===== src/rtl/sseg_pkg.sv =====
// Shared constants, digit-word field positions and FSM state type for the
// seven-segment BCD formatter.
package sseg_pkg;

  localparam int NUM_DIGITS = 8;
  localparam int DIGIT_W    = 6;
  localparam logic [26:0] MAX_DEC = 27'd99_999_999;

  // Digit word layout: {en, bcd[3:0], dp}
  localparam int EN_BIT  = 5;
  localparam int BCD_MSB = 4;
  localparam int BCD_LSB = 1;
  localparam int DP_BIT  = 0;

  typedef enum logic [1:0] {
    IDLE   = 2'd0,
    SHIFT  = 2'd1,
    FORMAT = 2'd2,
    DONE   = 2'd3
  } fsm_state_t;

endpackage


===== src/rtl/sseg_bcd_formatter_if.sv =====
// Request/result bundle between a producer of binary values and the formatter.
//
// Handshake: the master raises start with bin/dp_mask/blank_en valid; the
// formatter accepts it on the first clock edge where it is idle (busy=0) and
// ignores start at any other time (nothing is queued). done pulses for exactly
// one cycle when D0..D7/overflow carry the new result; those outputs then hold
// until the next done. state mirrors the internal FSM for observation only.
interface sseg_bcd_formatter_if #(
  parameter int IN_BITS = 27
);
  import sseg_pkg::*;

  logic               start;
  logic [IN_BITS-1:0] bin;
  logic [7:0]         dp_mask;
  logic               blank_en;
  logic               busy;
  logic               done;
  logic               overflow;
  logic [5:0]         D0, D1, D2, D3, D4, D5, D6, D7;
  fsm_state_t         state;

  modport master (
    output start, bin, dp_mask, blank_en,
    input  busy, done, overflow, D0, D1, D2, D3, D4, D5, D6, D7, state
  );

  modport slave (
    input  start, bin, dp_mask, blank_en,
    output busy, done, overflow, D0, D1, D2, D3, D4, D5, D6, D7, state
  );

endinterface


===== src/rtl/bcd_adj3.sv =====
// Double-dabble nibble corrector: adds 3 to a BCD nibble that is 5 or more so
// the following left shift carries correctly into the next decade.
module bcd_adj3 (
  input  logic [3:0] nib,
  output logic [3:0] adj
);

  // Add-3 correction applied before each shift
  assign adj = (nib >= 4'd5) ? (nib + 4'd3) : nib;

endmodule


===== src/rtl/sseg_bcd_formatter.sv =====
// Binary-to-8-digit BCD formatter for the seven-segment driver. A serial
// double-dabble engine converts one input bit per cycle; the result is then
// blanked/decorated and loaded into output registers in one cycle so the
// display only ever changes on completion.
module sseg_bcd_formatter
  import sseg_pkg::*;
#(
  parameter int IN_BITS = 27
) (
  input logic             clk,
  input logic             reset_n,
  sseg_bcd_formatter_if.slave bus
);

  localparam int BCD_W = 4 * NUM_DIGITS;
  localparam int CNT_W = $clog2(IN_BITS);

  fsm_state_t         state;
  logic [BCD_W-1:0]   bcd;
  logic [BCD_W-1:0]   bcd_adj;
  logic [IN_BITS-1:0] bin_sh;
  logic [CNT_W-1:0]   cnt;
  logic [7:0]         dp_q;
  logic               blank_q;
  logic               ovf_cap;
  logic               over;
  logic               busy_q;
  logic               done_q;
  logic               ovf_q;
  logic [NUM_DIGITS-1:0][DIGIT_W-1:0] digits;
  logic [NUM_DIGITS-1:0][DIGIT_W-1:0] fmt;
  logic               higher_blank;
  logic               higher_dp;
  logic               en;
  logic [3:0]         nib;

  // Values above eight decimal digits saturate to 99_999_999
  assign over = (32'(bus.bin) > 32'(MAX_DEC));

  genvar g;
  generate
    for (g = 0; g < NUM_DIGITS; g++) begin : g_adj
      bcd_adj3 u_adj (
        .nib (bcd[4*g +: 4]),
        .adj (bcd_adj[4*g +: 4])
      );
    end
  endgenerate

  // Leading-zero blanking scan from the most significant digit downwards
  always_comb begin
    fmt          = '0;
    higher_blank = 1'b1;
    higher_dp    = 1'b0;
    en           = 1'b1;
    nib          = 4'd0;
    for (int k = NUM_DIGITS - 1; k >= 0; k--) begin
      nib = bcd[4*k +: 4];
      en  = 1'b1;
      if (k != 0 && blank_q && nib == 4'd0 && higher_blank && !dp_q[k] && !higher_dp) begin
        en = 1'b0;
      end
      fmt[k][EN_BIT]          = en;
      fmt[k][BCD_MSB:BCD_LSB] = nib;
      fmt[k][DP_BIT]          = dp_q[k];
      higher_blank            = higher_blank & ~en;
      higher_dp               = higher_dp | dp_q[k];
    end
  end

  // Control FSM, conversion datapath and registered outputs
  always_ff @(posedge clk or negedge reset_n) begin
    if (!reset_n) begin
      state   <= IDLE;
      bcd     <= '0;
      bin_sh  <= '0;
      cnt     <= '0;
      dp_q    <= '0;
      blank_q <= 1'b0;
      ovf_cap <= 1'b0;
      busy_q  <= 1'b0;
      done_q  <= 1'b0;
      ovf_q   <= 1'b0;
      digits  <= '0;
    end else begin
      done_q <= 1'b0;
      case (state)
        IDLE: begin
          if (bus.start) begin
            ovf_cap <= over;
            bin_sh  <= over ? IN_BITS'(MAX_DEC) : bus.bin;
            dp_q    <= bus.dp_mask;
            blank_q <= bus.blank_en;
            bcd     <= '0;
            cnt     <= CNT_W'(IN_BITS - 1);
            busy_q  <= 1'b1;
            state   <= SHIFT;
          end
        end
        SHIFT: begin
          bcd    <= {bcd_adj[BCD_W-2:0], bin_sh[IN_BITS-1]};
          bin_sh <= {bin_sh[IN_BITS-2:0], 1'b0};
          cnt    <= cnt - 1'b1;
          if (cnt == '0) begin
            state <= FORMAT;
          end
        end
        FORMAT: begin
          digits <= fmt;
          ovf_q  <= ovf_cap;
          done_q <= 1'b1;
          state  <= DONE;
        end
        DONE: begin
          busy_q <= 1'b0;
          state  <= IDLE;
        end
        default: state <= IDLE;
      endcase
    end
  end

  assign bus.busy     = busy_q;
  assign bus.done     = done_q;
  assign bus.overflow = ovf_q;
  assign bus.state    = state;
  assign bus.D0       = digits[0];
  assign bus.D1       = digits[1];
  assign bus.D2       = digits[2];
  assign bus.D3       = digits[3];
  assign bus.D4       = digits[4];
  assign bus.D5       = digits[5];
  assign bus.D6       = digits[6];
  assign bus.D7       = digits[7];

endmodule


===== src/flat_wrapper.sv =====
// flat-port wrapper written by rule: the top's interface ports become plain ports
module sseg_bcd_formatter_flat import sseg_pkg::*;
#(
  parameter int IN_BITS = 27
)
  (clk, reset_n, bus_start, bus_bin, bus_dp_mask, bus_blank_en, bus_busy, bus_done, bus_overflow, bus_D0, bus_D1, bus_D2, bus_D3, bus_D4, bus_D5, bus_D6, bus_D7, bus_state);
  sseg_bcd_formatter_if #(.IN_BITS(IN_BITS)) bus_i ();
  input logic clk;
  input logic reset_n;
  input wire logic [$bits(bus_i.start)-1:0] bus_start;
  input wire logic [$bits(bus_i.bin)-1:0] bus_bin;
  input wire logic [$bits(bus_i.dp_mask)-1:0] bus_dp_mask;
  input wire logic [$bits(bus_i.blank_en)-1:0] bus_blank_en;
  output wire logic [$bits(bus_i.busy)-1:0] bus_busy;
  output wire logic [$bits(bus_i.done)-1:0] bus_done;
  output wire logic [$bits(bus_i.overflow)-1:0] bus_overflow;
  output wire logic [$bits(bus_i.D0)-1:0] bus_D0;
  output wire logic [$bits(bus_i.D1)-1:0] bus_D1;
  output wire logic [$bits(bus_i.D2)-1:0] bus_D2;
  output wire logic [$bits(bus_i.D3)-1:0] bus_D3;
  output wire logic [$bits(bus_i.D4)-1:0] bus_D4;
  output wire logic [$bits(bus_i.D5)-1:0] bus_D5;
  output wire logic [$bits(bus_i.D6)-1:0] bus_D6;
  output wire logic [$bits(bus_i.D7)-1:0] bus_D7;
  output wire logic [$bits(bus_i.state)-1:0] bus_state;
  assign bus_i.start = bus_start;
  assign bus_i.bin = bus_bin;
  assign bus_i.dp_mask = bus_dp_mask;
  assign bus_i.blank_en = bus_blank_en;
  assign bus_busy = bus_i.busy;
  assign bus_done = bus_i.done;
  assign bus_overflow = bus_i.overflow;
  assign bus_D0 = bus_i.D0;
  assign bus_D1 = bus_i.D1;
  assign bus_D2 = bus_i.D2;
  assign bus_D3 = bus_i.D3;
  assign bus_D4 = bus_i.D4;
  assign bus_D5 = bus_i.D5;
  assign bus_D6 = bus_i.D6;
  assign bus_D7 = bus_i.D7;
  assign bus_state = bus_i.state;
  sseg_bcd_formatter #(.IN_BITS(IN_BITS)) u_core (.clk(clk), .reset_n(reset_n), .bus(bus_i));
endmodule

===== config.mk =====
export PLATFORM = ihp-sg13g2
export DESIGN_NAME = sseg_bcd_formatter_flat
export DESIGN_NICKNAME = d
export VERILOG_FILES = /design/src/rtl/sseg_pkg.sv /design/src/rtl/sseg_bcd_formatter_if.sv /design/src/rtl/bcd_adj3.sv /design/src/rtl/sseg_bcd_formatter.sv /design/src/flat_wrapper.sv
export SDC_FILE = /design/constraint.sdc
export NUM_CORES = 1
export LEC_CHECK = 0
export BUFFER_PORTS_ARGS = -buffer_cell sg13g2_buf_4
export CAP_MARGIN = 10
export CORE_AREA = 18 18 154 157
export CTS_CLUSTER_DIAMETER = 50
export DETAILED_ROUTE_END_ITERATION = 6
export DIE_AREA = 0 0 172 175
export PLACE_DENSITY = 0.88
export SLEW_MARGIN = 15
export SYNTH_ARGS = -nofsm -noshare
export SYNTH_HDL_FRONTEND = slang
export SYNTH_SLANG_ARGS = --single-unit

===== constraint.sdc =====
create_clock -name clk -period 2.2 [get_ports clk]
set_input_delay 0.11 -clock clk [delete_from_list [all_inputs] [get_ports clk]]
set_output_delay 0.11 -clock clk [all_outputs]
set_load 0.02 [all_outputs]

==> results.cfg, run 1 <==
[detailed_routing]
drc = 0
dr_wl_metal3_um = 9280
wl_per_cell_um = 28.9
drt-pass1-iter-count = 5
viasPerCell = 6.63
vias = 5164
wl_um = 22500
ant_nets = 0
wl_metal4_um = 1140
drt_iter0_markers = 357
metal2Wirelength_um = 12000

[global_route]
grt_use_total_pct = 10.3
grt_pass1_wl_um = 35800
grt_pass1_vias = 5105
overflow = 0
antenna_found_initial = 0
grt_max_degree = 17

[synth]
ys_warn_count = 1
syn_area_mm2 = 0.0109
ys_ff_latch = 127
netlist_instances = 599
synth_area_per_cell_um2 = 18.2
synth.distinct_cells = 33
syn_nets = 638
synth.yosys.seq_area_share_pct = 56.9

[worst_setup_path]
cp.arrival_ps = 1830
cp-end-kind = flip-flop
reg2reg_depth = 7
required_ps = 2500
cp_common_cell = buf_1
cp_slowest_stage_delay_ps = 300
path_class = reg2reg
cp_slowest_cell = nor2b_1
startpoint = u_core.bus.state[0]$_DFFE_PN0P_
critical-path-top-delay-family = buffers and inverters
startpoint_type = flip-flop
crit_fanout = 8
crit_buf_inv = 4
rr_startpoint = u_core.bus.state[0]$_DFFE_PN0P_
crit_chain = buf_1 -> nor2b_1 -> buf_1 -> buf_1 -> buf_1 -> nand3_1 -> nand2_1
cp.depth = 7

[clocking]
clock-sinks = 127
clockBufferDepth = 3
clock_latency_ps = 420
cts_tree = done
cts-buffers-inserted = 49
clkSlewWorstSetupHoldPaths_ps = 40
root_buffer = buf_4
cts_setup_buffers = 0
ctsHtreeMaxLevel = 5

[sta]
hold_viol = 0
period_minus_slack_ps = 1530
timing.final.crit_share_pct = 69.4
setup_violations = 0
relSlewSlack_pct = 82.5
final-max-slew-violation-count = 0
skew_ps = 7.11
layout_setup_ws_ps = 674
fin_tns_setup_ps = 0
drv_fanout = 1
tightest_slew_ps = 438
rsz0062_at_grt = false
fmax_mhz = 655

[floorplan]
rows = 36
pin_count = 92
die-area_mm2 = 0.0301
die_w_um = 172
fp.dieH_um = 175
taps = 0
fp.coreArea_mm2 = 0.0184
start_util_pct = 59.3

[pwr]
p_per_area_mw_per_mm2 = 675
power_leakage_nw = 425
vdd_drop_max_uv = 6530
power.total_mw = 9.20

[layout]
diodes = 0
drive_gt1_share_pct = 19.9
n_fill_cell = 715
fin_nets = 819
area_delta_synth_final_pct = 24.6
fin_cells = 779

[outcome]
outcome = finished, violations left
violations = fanout limit

[placed_design]
place_inst = 692
gp_congestion = 0.531
dp_hpwl_um = 16000
port_buffers = 91
place_worst_setup_slack_ps = 721

[worst_hold_path]
holdPathStages = 3
min_path_type = in2reg
min_from = bus_bin[26]

[job]
maxCapViolCount = 0
[synth_stat cells]
master | n | share of area, %
dfrbpq_1 | 127 | 57
o21ai_1 | 84 | 7.0
nand2_1 | 61 | 4.1
a22oi_1 | 50 | 5.0
inv_1 | 47 | 2.3
mux2_1 | 46 | 7.6
buf_2 | 24 | 2.0
buf_1 | 21 | 1.4
nor2_1 | 19 | 1.3
a21oi_1 | 13 | 1.1
nor2b_1 | 12 | 1.0
nor3_1 | 11 | 0.91
nand2b_1 | 10 | 0.83
nand3_1 | 9 | 0.75
or2_1 | 8 | 0.66
a221oi_1 | 7 | 0.93
and2_1 | 7 | 0.58
xnor2_1 | 7 | 0.93
nand4_1 | 5 | 0.50
buf_4 | 4 | 0.53
nor2_2 | 4 | 0.40
nor4_2 | 4 | 0.80
a21o_1 | 3 | 0.35
buf_8 | 3 | 0.65
and4_1 | 2 | 0.27
nand3b_1 | 2 | 0.23
or2_2 | 2 | 0.20
or4_1 | 2 | 0.27
inv_2 | 1 | 0.066
mux2_2 | 1 | 0.18
nor4_1 | 1 | 0.10
or3_1 | 1 | 0.12
xor2_1 | 1 | 0.13
[area by class of cell]
cell class / instances / area [um2] / share of cell area, %
flip-flops and latches: 127 / 6220 / 45.7
inverters: 48 / 263 / 1.93
clock inverters: 1 / 5.44 / 0.0400
multi-input cells: 372 / 3950 / 29.0
clock buffers: 49 / 856 / 6.29
repair buffers: 182 / 2320 / 17.1
[layout by cell type (no fill, tap or decap), types with 3 or more instances in the layout]
cell type      count
inv_1             48
nor2_2             4
nand4_1            5
buf_2              3
buf_8             16
mux2_1            46
nor2b_1           12
o21ai_1           84
a21oi_1           13
a22oi_1           50
dfrbpq_1         127
or2_1              8
nor4_2             4
nor3_1            11
a21o_1             3
buf_1             51
xnor2_1            7
nand2_1           61
buf_4            124
and2_1             7
nor2_1            19
nand3_1            9
a221oi_1           7
dlygate4sd3_1     37
nand2b_1          10
[worst reg2reg max path, stage delays in order, from the launching register on]
cell,delay [ps]
dfrbpq_1,230
buf_1,160
nor2b_1,300
buf_1,200
buf_1,140
buf_1,200
nand3_1,130
nand2_1,50
[where the power goes]
part / internal [mW] / total, mW / switching, mW
Clock: 1.08 / 1.72 / 0.643
Combinational: 1.17 / 2.59 / 1.42
Sequential: 4.38 / 4.88 / 0.501
[logic make-up after synthesis]
logic type,share of synthesized area [%]
AO/OA/AOI/OAI,14.3
XOR/XNOR,1.06
buffers and inverters,6.97
flip-flops,56.9
multiplexers,7.82
AND/OR/NAND/NOR,12.9
[through the flow]
stage	hold slack, ps	util, %	cell area (um2)
final	41.3	73.9	13600
after global routing	15.4	73.9	13600
after CTS	27.7	73.9	13600
after detailed placement	277	66.0	12100
after global placement	275	66.0	12100
after floorplan	206	-	10900
[per-layer routing]
layer	up-vias	GRT usage, %	part of all wire, %
Metal1	2534	-	-
Metal2	2423	26.9	54
Metal3	204	14.7	41
Metal4	3	0.663	5.1
Metal5	-	0	0.089
[flip-flops by register name, summed over array words and instances, names as in the netlist, 2 cells and up]
| register | cells |
|---|---|
| u_core.bus.D4 | 6 |
| u_core.bcd | 32 |
| u_core.bin_sh | 27 |
| u_core.bus.D6 | 6 |
| u_core.bus.D5 | 6 |
| u_core.bus.D1 | 6 |
| u_core.bus.D7 | 6 |
| u_core.bus.D2 | 6 |
| u_core.cnt | 5 |
| u_core.bus.D0 | 6 |
| u_core.bus.D3 | 6 |
| u_core.bus.state | 2 |
| u_core.dp_q | 8 |
[worst paths after layout]
path	slack [ps]	endpoint
hold reg to reg	290	u_core.bus.D5[5]$_DFFE_PN0P_
min in group asynchronous	290	u_core.bin_sh[15]$_DFFE_PN0P_
hold / removal	40	u_core.bin_sh[26]$_DFFE_PN0P_
max in group asynchronous	1170	u_core.bus.D7[2]$_DFFE_PN0P_
setup / recovery	670	u_core.bcd[23]$_DFFE_PN0P_
setup reg to reg	670	u_core.bcd[23]$_DFFE_PN0P_
[repair_timing]
item,4_1_cts,5_1_grt
hold endpoints to repair,40,0
hold buffers,37,0
resized for setup,0,0
(Power assumes the default switching activity.)
==> run 2, diff against run 1 <==
Settings changed: CORE_AREA 18 18 154 157 to 18 18 164 167, DIE_AREA 0 0 172 175 to 0 0 182 185, PLACE_DENSITY 0.88 to 0.81.
Clock period 2.2 ns to 1.4 ns, I/O delays scaled along.
==> results.cfg, run 2 (synthesis results as in run 1) <==
[clocking]
ctsHtreeMaxLevel = 5
root_buffer = buf_8
clock-sinks = 127
cts-buffers-inserted = 49
holdBufCountCts = 36
clkSlewWorstSetupHoldPaths_ps = 20
clock_latency_ps = 360
cts_tree = done
clockBufferDepth = 3
cts_setup_buffers = 0
cts_resized = 0

[detailed_routing]
vias = 5036
wl_metal4_um = 603
dr_wl_metal3_um = 9430
wl_per_cell_um = 27.6
wl_um = 21900
drc = 0
drt_iter0_markers = 297
drt-pass1-iter-count = 5
metal2Wirelength_um = 11800
ant_nets = 0
maxUsedRoutingLayer = Metal5
viasPerCell = 6.36

[placed_design]
port_buffers = 91
dp_hpwl_um = 15700
gp_congestion = 0.533

[sta]
tightest_slew_ps = 338
hold_viol = 0
period_minus_slack_ps = 1290
final-max-slew-violation-count = 0
skew_ps = 10.1
rsz0062_at_grt = false
timing.final.crit_share_pct = 92.0
holdWs_ps = 58.9
setup_violations = 0
fmax_mhz = 776
relSlewSlack_pct = 86.5
drv_fanout = 1
fin_tns_setup_ps = 0

[job]
maxCapViolCount = 0

[worst_setup_path]
cp.arrival_ps = 1510
cp-end-kind = flip-flop
r2r_setup_slack_ps = 110
rr_startpoint = u_core.bus.state[1]$_DFFE_PN0P_
reg2reg_depth = 7
timing.rr.end = u_core.bcd[22]$_DFFE_PN0P_
path_class = reg2reg
startpoint_type = flip-flop
startpoint = u_core.bus.state[1]$_DFFE_PN0P_
required_ps = 1620
crit_fanout = 8
worstSetupEndpoint = u_core.bcd[22]$_DFFE_PN0P_

[floorplan]
fp.dieH_um = 185
die-area_mm2 = 0.0337
taps = 0
start_util_pct = 51.0
die_w_um = 182
pin_count = 92
fp.coreArea_mm2 = 0.0214
rows = 39

[pwr]
p_seq_share_pct = 46.2
vdd_drop_max_uv = 12500
power_switching_mw = 4.32
p_sw_share_pct = 26.1
p_int_mw = 12.2
power_leakage_nw = 583
p_per_area_mw_per_mm2 = 1140
p_clk_share_pct = 28.5
p_comb_share_pct = 25.2

[outcome]
outcome = finished, violations left
violations = fanout limit

[layout]
diodes = 0
ff_latch_area_mm2 = 0.00622
n_fill_cell = 923
regMostFlops = u_core.bcd
fin_nets = 832
largestRegisters = u_core.bcd x32, u_core.bin_sh x27, u_core.dp_q x8
final_cell_mix = dfrbpq_1 (127), buf_4 (91), o21ai_1 (84)
drive_gt1_share_pct = 21.1
final_core_util_pct = 67.3
final_common_cell = dfrbpq_1
largest_register_ffs = 32
area_delta_synth_final_pct = 32.0
multi_input_area_mm2 = 0.00395

[worst_hold_path]
min_path_type = in2reg
min_from = bus_bin[26]

[global_route]
grt_use_total_pct = 8.91
grt_pass1_vias = 5225
antenna_found_initial = 0
grt_pass1_wl_um = 34800
overflow = 0
grt_max_degree = 17
run 2: cell count changes in the layout (fill, tap and decap cells not counted), sizes merged:
cell and delta:
buf +14, dlygate4sd3 -1
run 2: cell type report:
class	count	area share, %
repair buffers	195	17.2
clock buffers	49	10.4
multi-input cells	372	27.4
clock inverters	1	0.0377
inverters	48	1.82
flip-flops and latches	127	43.1
run 2: critical path: stages, from the launching register on:
cell	delay (ps)
dfrbpq_1	240
inv_1	100
o21ai_1	160
buf_2	210
buf_8	100
buf_1	160
nand2_1	110
o21ai_1	60
run 2: worst min path at each step:
stage                                                to  slack [ps]  cells after the start
after floorplan               u_core.bcd[0]$_DFFE_PN0P_         170                      0
after CTS                 u_core.bin_sh[22]$_DFFE_PN0P_          60                      2
after global routing      u_core.bin_sh[26]$_DFFE_PN0P_          50                      3
final                     u_core.bin_sh[26]$_DFFE_PN0P_          60                      3
after detailed placement     u_core.dp_q[2]$_DFFE_PN0P_         240                      3
after global placement       u_core.dp_q[1]$_DFFE_PN0P_         230                      3
run 2: per-stage QoR:
step / std cells / total power [mW] / instance area, um2 / setup slack (ps)
5_1_grt: 792 / 17.3 / 14400 / 13.1
6_report: 792 / 16.5 / 14400 / 112
2_1_floorplan: 599 / 10.3 / 10900 / 304
3_5_place_dp: 706 / 11.7 / 12300 / 161
4_1_cts: 792 / 16.5 / 14400 / 139
3_3_place_gp: 706 / 11.5 / 12300 / 194
run 2: routing by layer:
metal	vias to the layer above	global-route usage (%)
Metal5	-	0
Metal4	2	0.178
Metal3	126	13.2
Metal2	2352	23.7
Metal1	2556	-
run 2: power by group through the flow:
stage | Combinational (mW) | Sequential, mW | Clock [mW]
floorplan | 2.74 | 7.52 | 0
global placement | 3.87 | 7.61 | 0
detailed placement | 4.04 | 7.65 | 0
CTS | 4.15 | 7.63 | 4.73
global route | 4.62 | 7.77 | 4.91
finish | 4.17 | 7.64 | 4.71
==> run 3, diff against run 2 <==
Settings changed: MAX_ROUTING_LAYER set to Metal4.
==> results.cfg, run 3 (synthesis results as in run 1) <==
[clocking]
cts_setup_buffers = 0
cts-buffers-inserted = 49
root_buffer = buf_8
clockBufferDepth = 3
clkSlewWorstSetupHoldPaths_ps = 20
clock_latency_ps = 370
ctsHtreeMaxLevel = 5
cts_tree = done
cts_resized = 0
clock-sinks = 127

[worst_setup_path]
required_ps = 1630
cp_common_cell = o21ai_1
startpoint_type = flip-flop
r2r_setup_slack_ps = 120
crit_chain = inv_1 -> o21ai_1 -> buf_2 -> buf_8 -> buf_1 -> nand2_1 -> o21ai_1
startpoint = u_core.bus.state[1]$_DFFE_PN0P_
worstSetupEndpoint = u_core.bcd[22]$_DFFE_PN0P_
crit_fanout = 8
cp_slowest_stage_delay_ps = 240
cp_slowest_cell = dfrbpq_1
timing.rr.end = u_core.bcd[22]$_DFFE_PN0P_
cp-end-kind = flip-flop
path_class = reg2reg
rr_startpoint = u_core.bus.state[1]$_DFFE_PN0P_
cp.arrival_ps = 1510
reg2reg_depth = 7

[global_route]
grt_pass1_vias = 5240
grt_max_degree = 17
grt_use_total_pct = 12.4
overflow = 0
antenna_found_initial = 0
grt_pass1_wl_um = 35000

[pwr]
p_seq_share_pct = 46.2
p_sw_share_pct = 26.2
power_leakage_nw = 583
p_int_mw = 12.2
vdd_drop_max_uv = 12500
power_switching_mw = 4.33
p_comb_share_pct = 25.3
p_per_area_mw_per_mm2 = 1150
p_clk_share_pct = 28.5

[floorplan]
die-area_mm2 = 0.0337
taps = 0
start_util_pct = 51.0
fp.dieH_um = 185
fp.coreArea_mm2 = 0.0214
die_w_um = 182
rows = 39
pin_count = 92

[outcome]
outcome = finished, violations left
violations = fanout limit

[layout]
area_delta_synth_final_pct = 32.0
drive_gt1_share_pct = 21.1
diodes = 0
n_fill_cell = 923
regMostFlops = u_core.bcd
final_core_util_pct = 67.3
largest_register_ffs = 32
final_cell_mix = dfrbpq_1 (127), buf_4 (91), o21ai_1 (84)
ff_latch_area_mm2 = 0.00622
final_common_cell = dfrbpq_1
fin_nets = 832
multi_input_area_mm2 = 0.00395
largestRegisters = u_core.bcd x32, u_core.bin_sh x27, u_core.dp_q x8

[detailed_routing]
wl_per_cell_um = 27.6
ant_nets = 0
drt_iter0_markers = 252
vias = 5032
viasPerCell = 6.35
drt-pass1-iter-count = 4
drc = 0
wl_um = 21900

[placed_design]
port_buffers = 91
dp_hpwl_um = 15700
gp_congestion = 0.665
place_worst_setup_slack_ps = 161

[sta]
holdWs_ps = 61.0
final-max-slew-violation-count = 0
timing.final.crit_share_pct = 91.5
setup_violations = 0
relSlewSlack_pct = 86.3
period_minus_slack_ps = 1280
rsz0062_at_grt = false
drv_fanout = 1
tightest_slew_ps = 343
layout_setup_ws_ps = 120
fin_tns_setup_ps = 0
skew_ps = 11.0
fmax_mhz = 781
hold_viol = 0

[job]
maxCapViolCount = 0

[worst_hold_path]
min_path_type = in2reg
[run 3: worst max-delay path: cells and delay by family, from the launching register on]
family | cells | cell delay, ps
simple gates | 1 | 100
buf+inv | 4 | 580
flops | 1 | 240
compound gates | 2 | 220
[run 3: cell type report]
class                   count  area share (%)
clock buffers              49            10.4
repair buffers            195            17.2
inverters                  48            1.82
clock inverters             1          0.0377
multi-input cells         372            27.4
flip-flops and latches    127            43.1
[run 3: power by group through the flow]
| stage | clock network, mW | logic, mW | registers (mW) |
|---|---|---|---|
| 3_3_place_gp | 0 | 3.87 | 7.61 |
| 2_1_floorplan | 0 | 2.74 | 7.52 |
| 3_5_place_dp | 0 | 4.04 | 7.65 |
| 6_report | 4.71 | 4.18 | 7.64 |
| 5_1_grt | 4.91 | 4.62 | 7.77 |
| 4_1_cts | 4.73 | 4.15 | 7.63 |
[run 3: worst min path at each step]
stage / from / to / slack, ps / depth (start not counted)
detailed placement: bus_dp_mask[2] / u_core.dp_q[2]$_DFFE_PN0P_ / 240 / 3
finish: bus_bin[26] / u_core.bin_sh[26]$_DFFE_PN0P_ / 60 / 3
global route: bus_bin[26] / u_core.bin_sh[26]$_DFFE_PN0P_ / 50 / 3
CTS: reset_n / u_core.bin_sh[22]$_DFFE_PN0P_ / 60 / 2
global placement: bus_dp_mask[1] / u_core.dp_q[1]$_DFFE_PN0P_ / 230 / 3
floorplan: reset_n / u_core.bcd[0]$_DFFE_PN0P_ / 170 / 0
[run 3: what timing repair did]
action | in CTS | in global routing
hold buffers | 36 | 0
hold endpoints to repair | 36 | 0
setup endpoints to repair | 0 | 0
[run 3: through the flow]
step	power [mW]	cell area [um2]	instances
CTS	16.5	14400	792
global placement	11.5	12300	706
finish	16.5	14400	792
floorplan	10.3	10900	599
detailed placement	11.7	12300	706
global route	17.3	14400	792
[run 3: metal layers]
metal,global-route usage [%],part of all wire [%],wire [um]
Metal2,23.8,55,12000
Metal3,13.1,43,9380
Metal4,0.178,2.2,479
Metal5,-,0,0
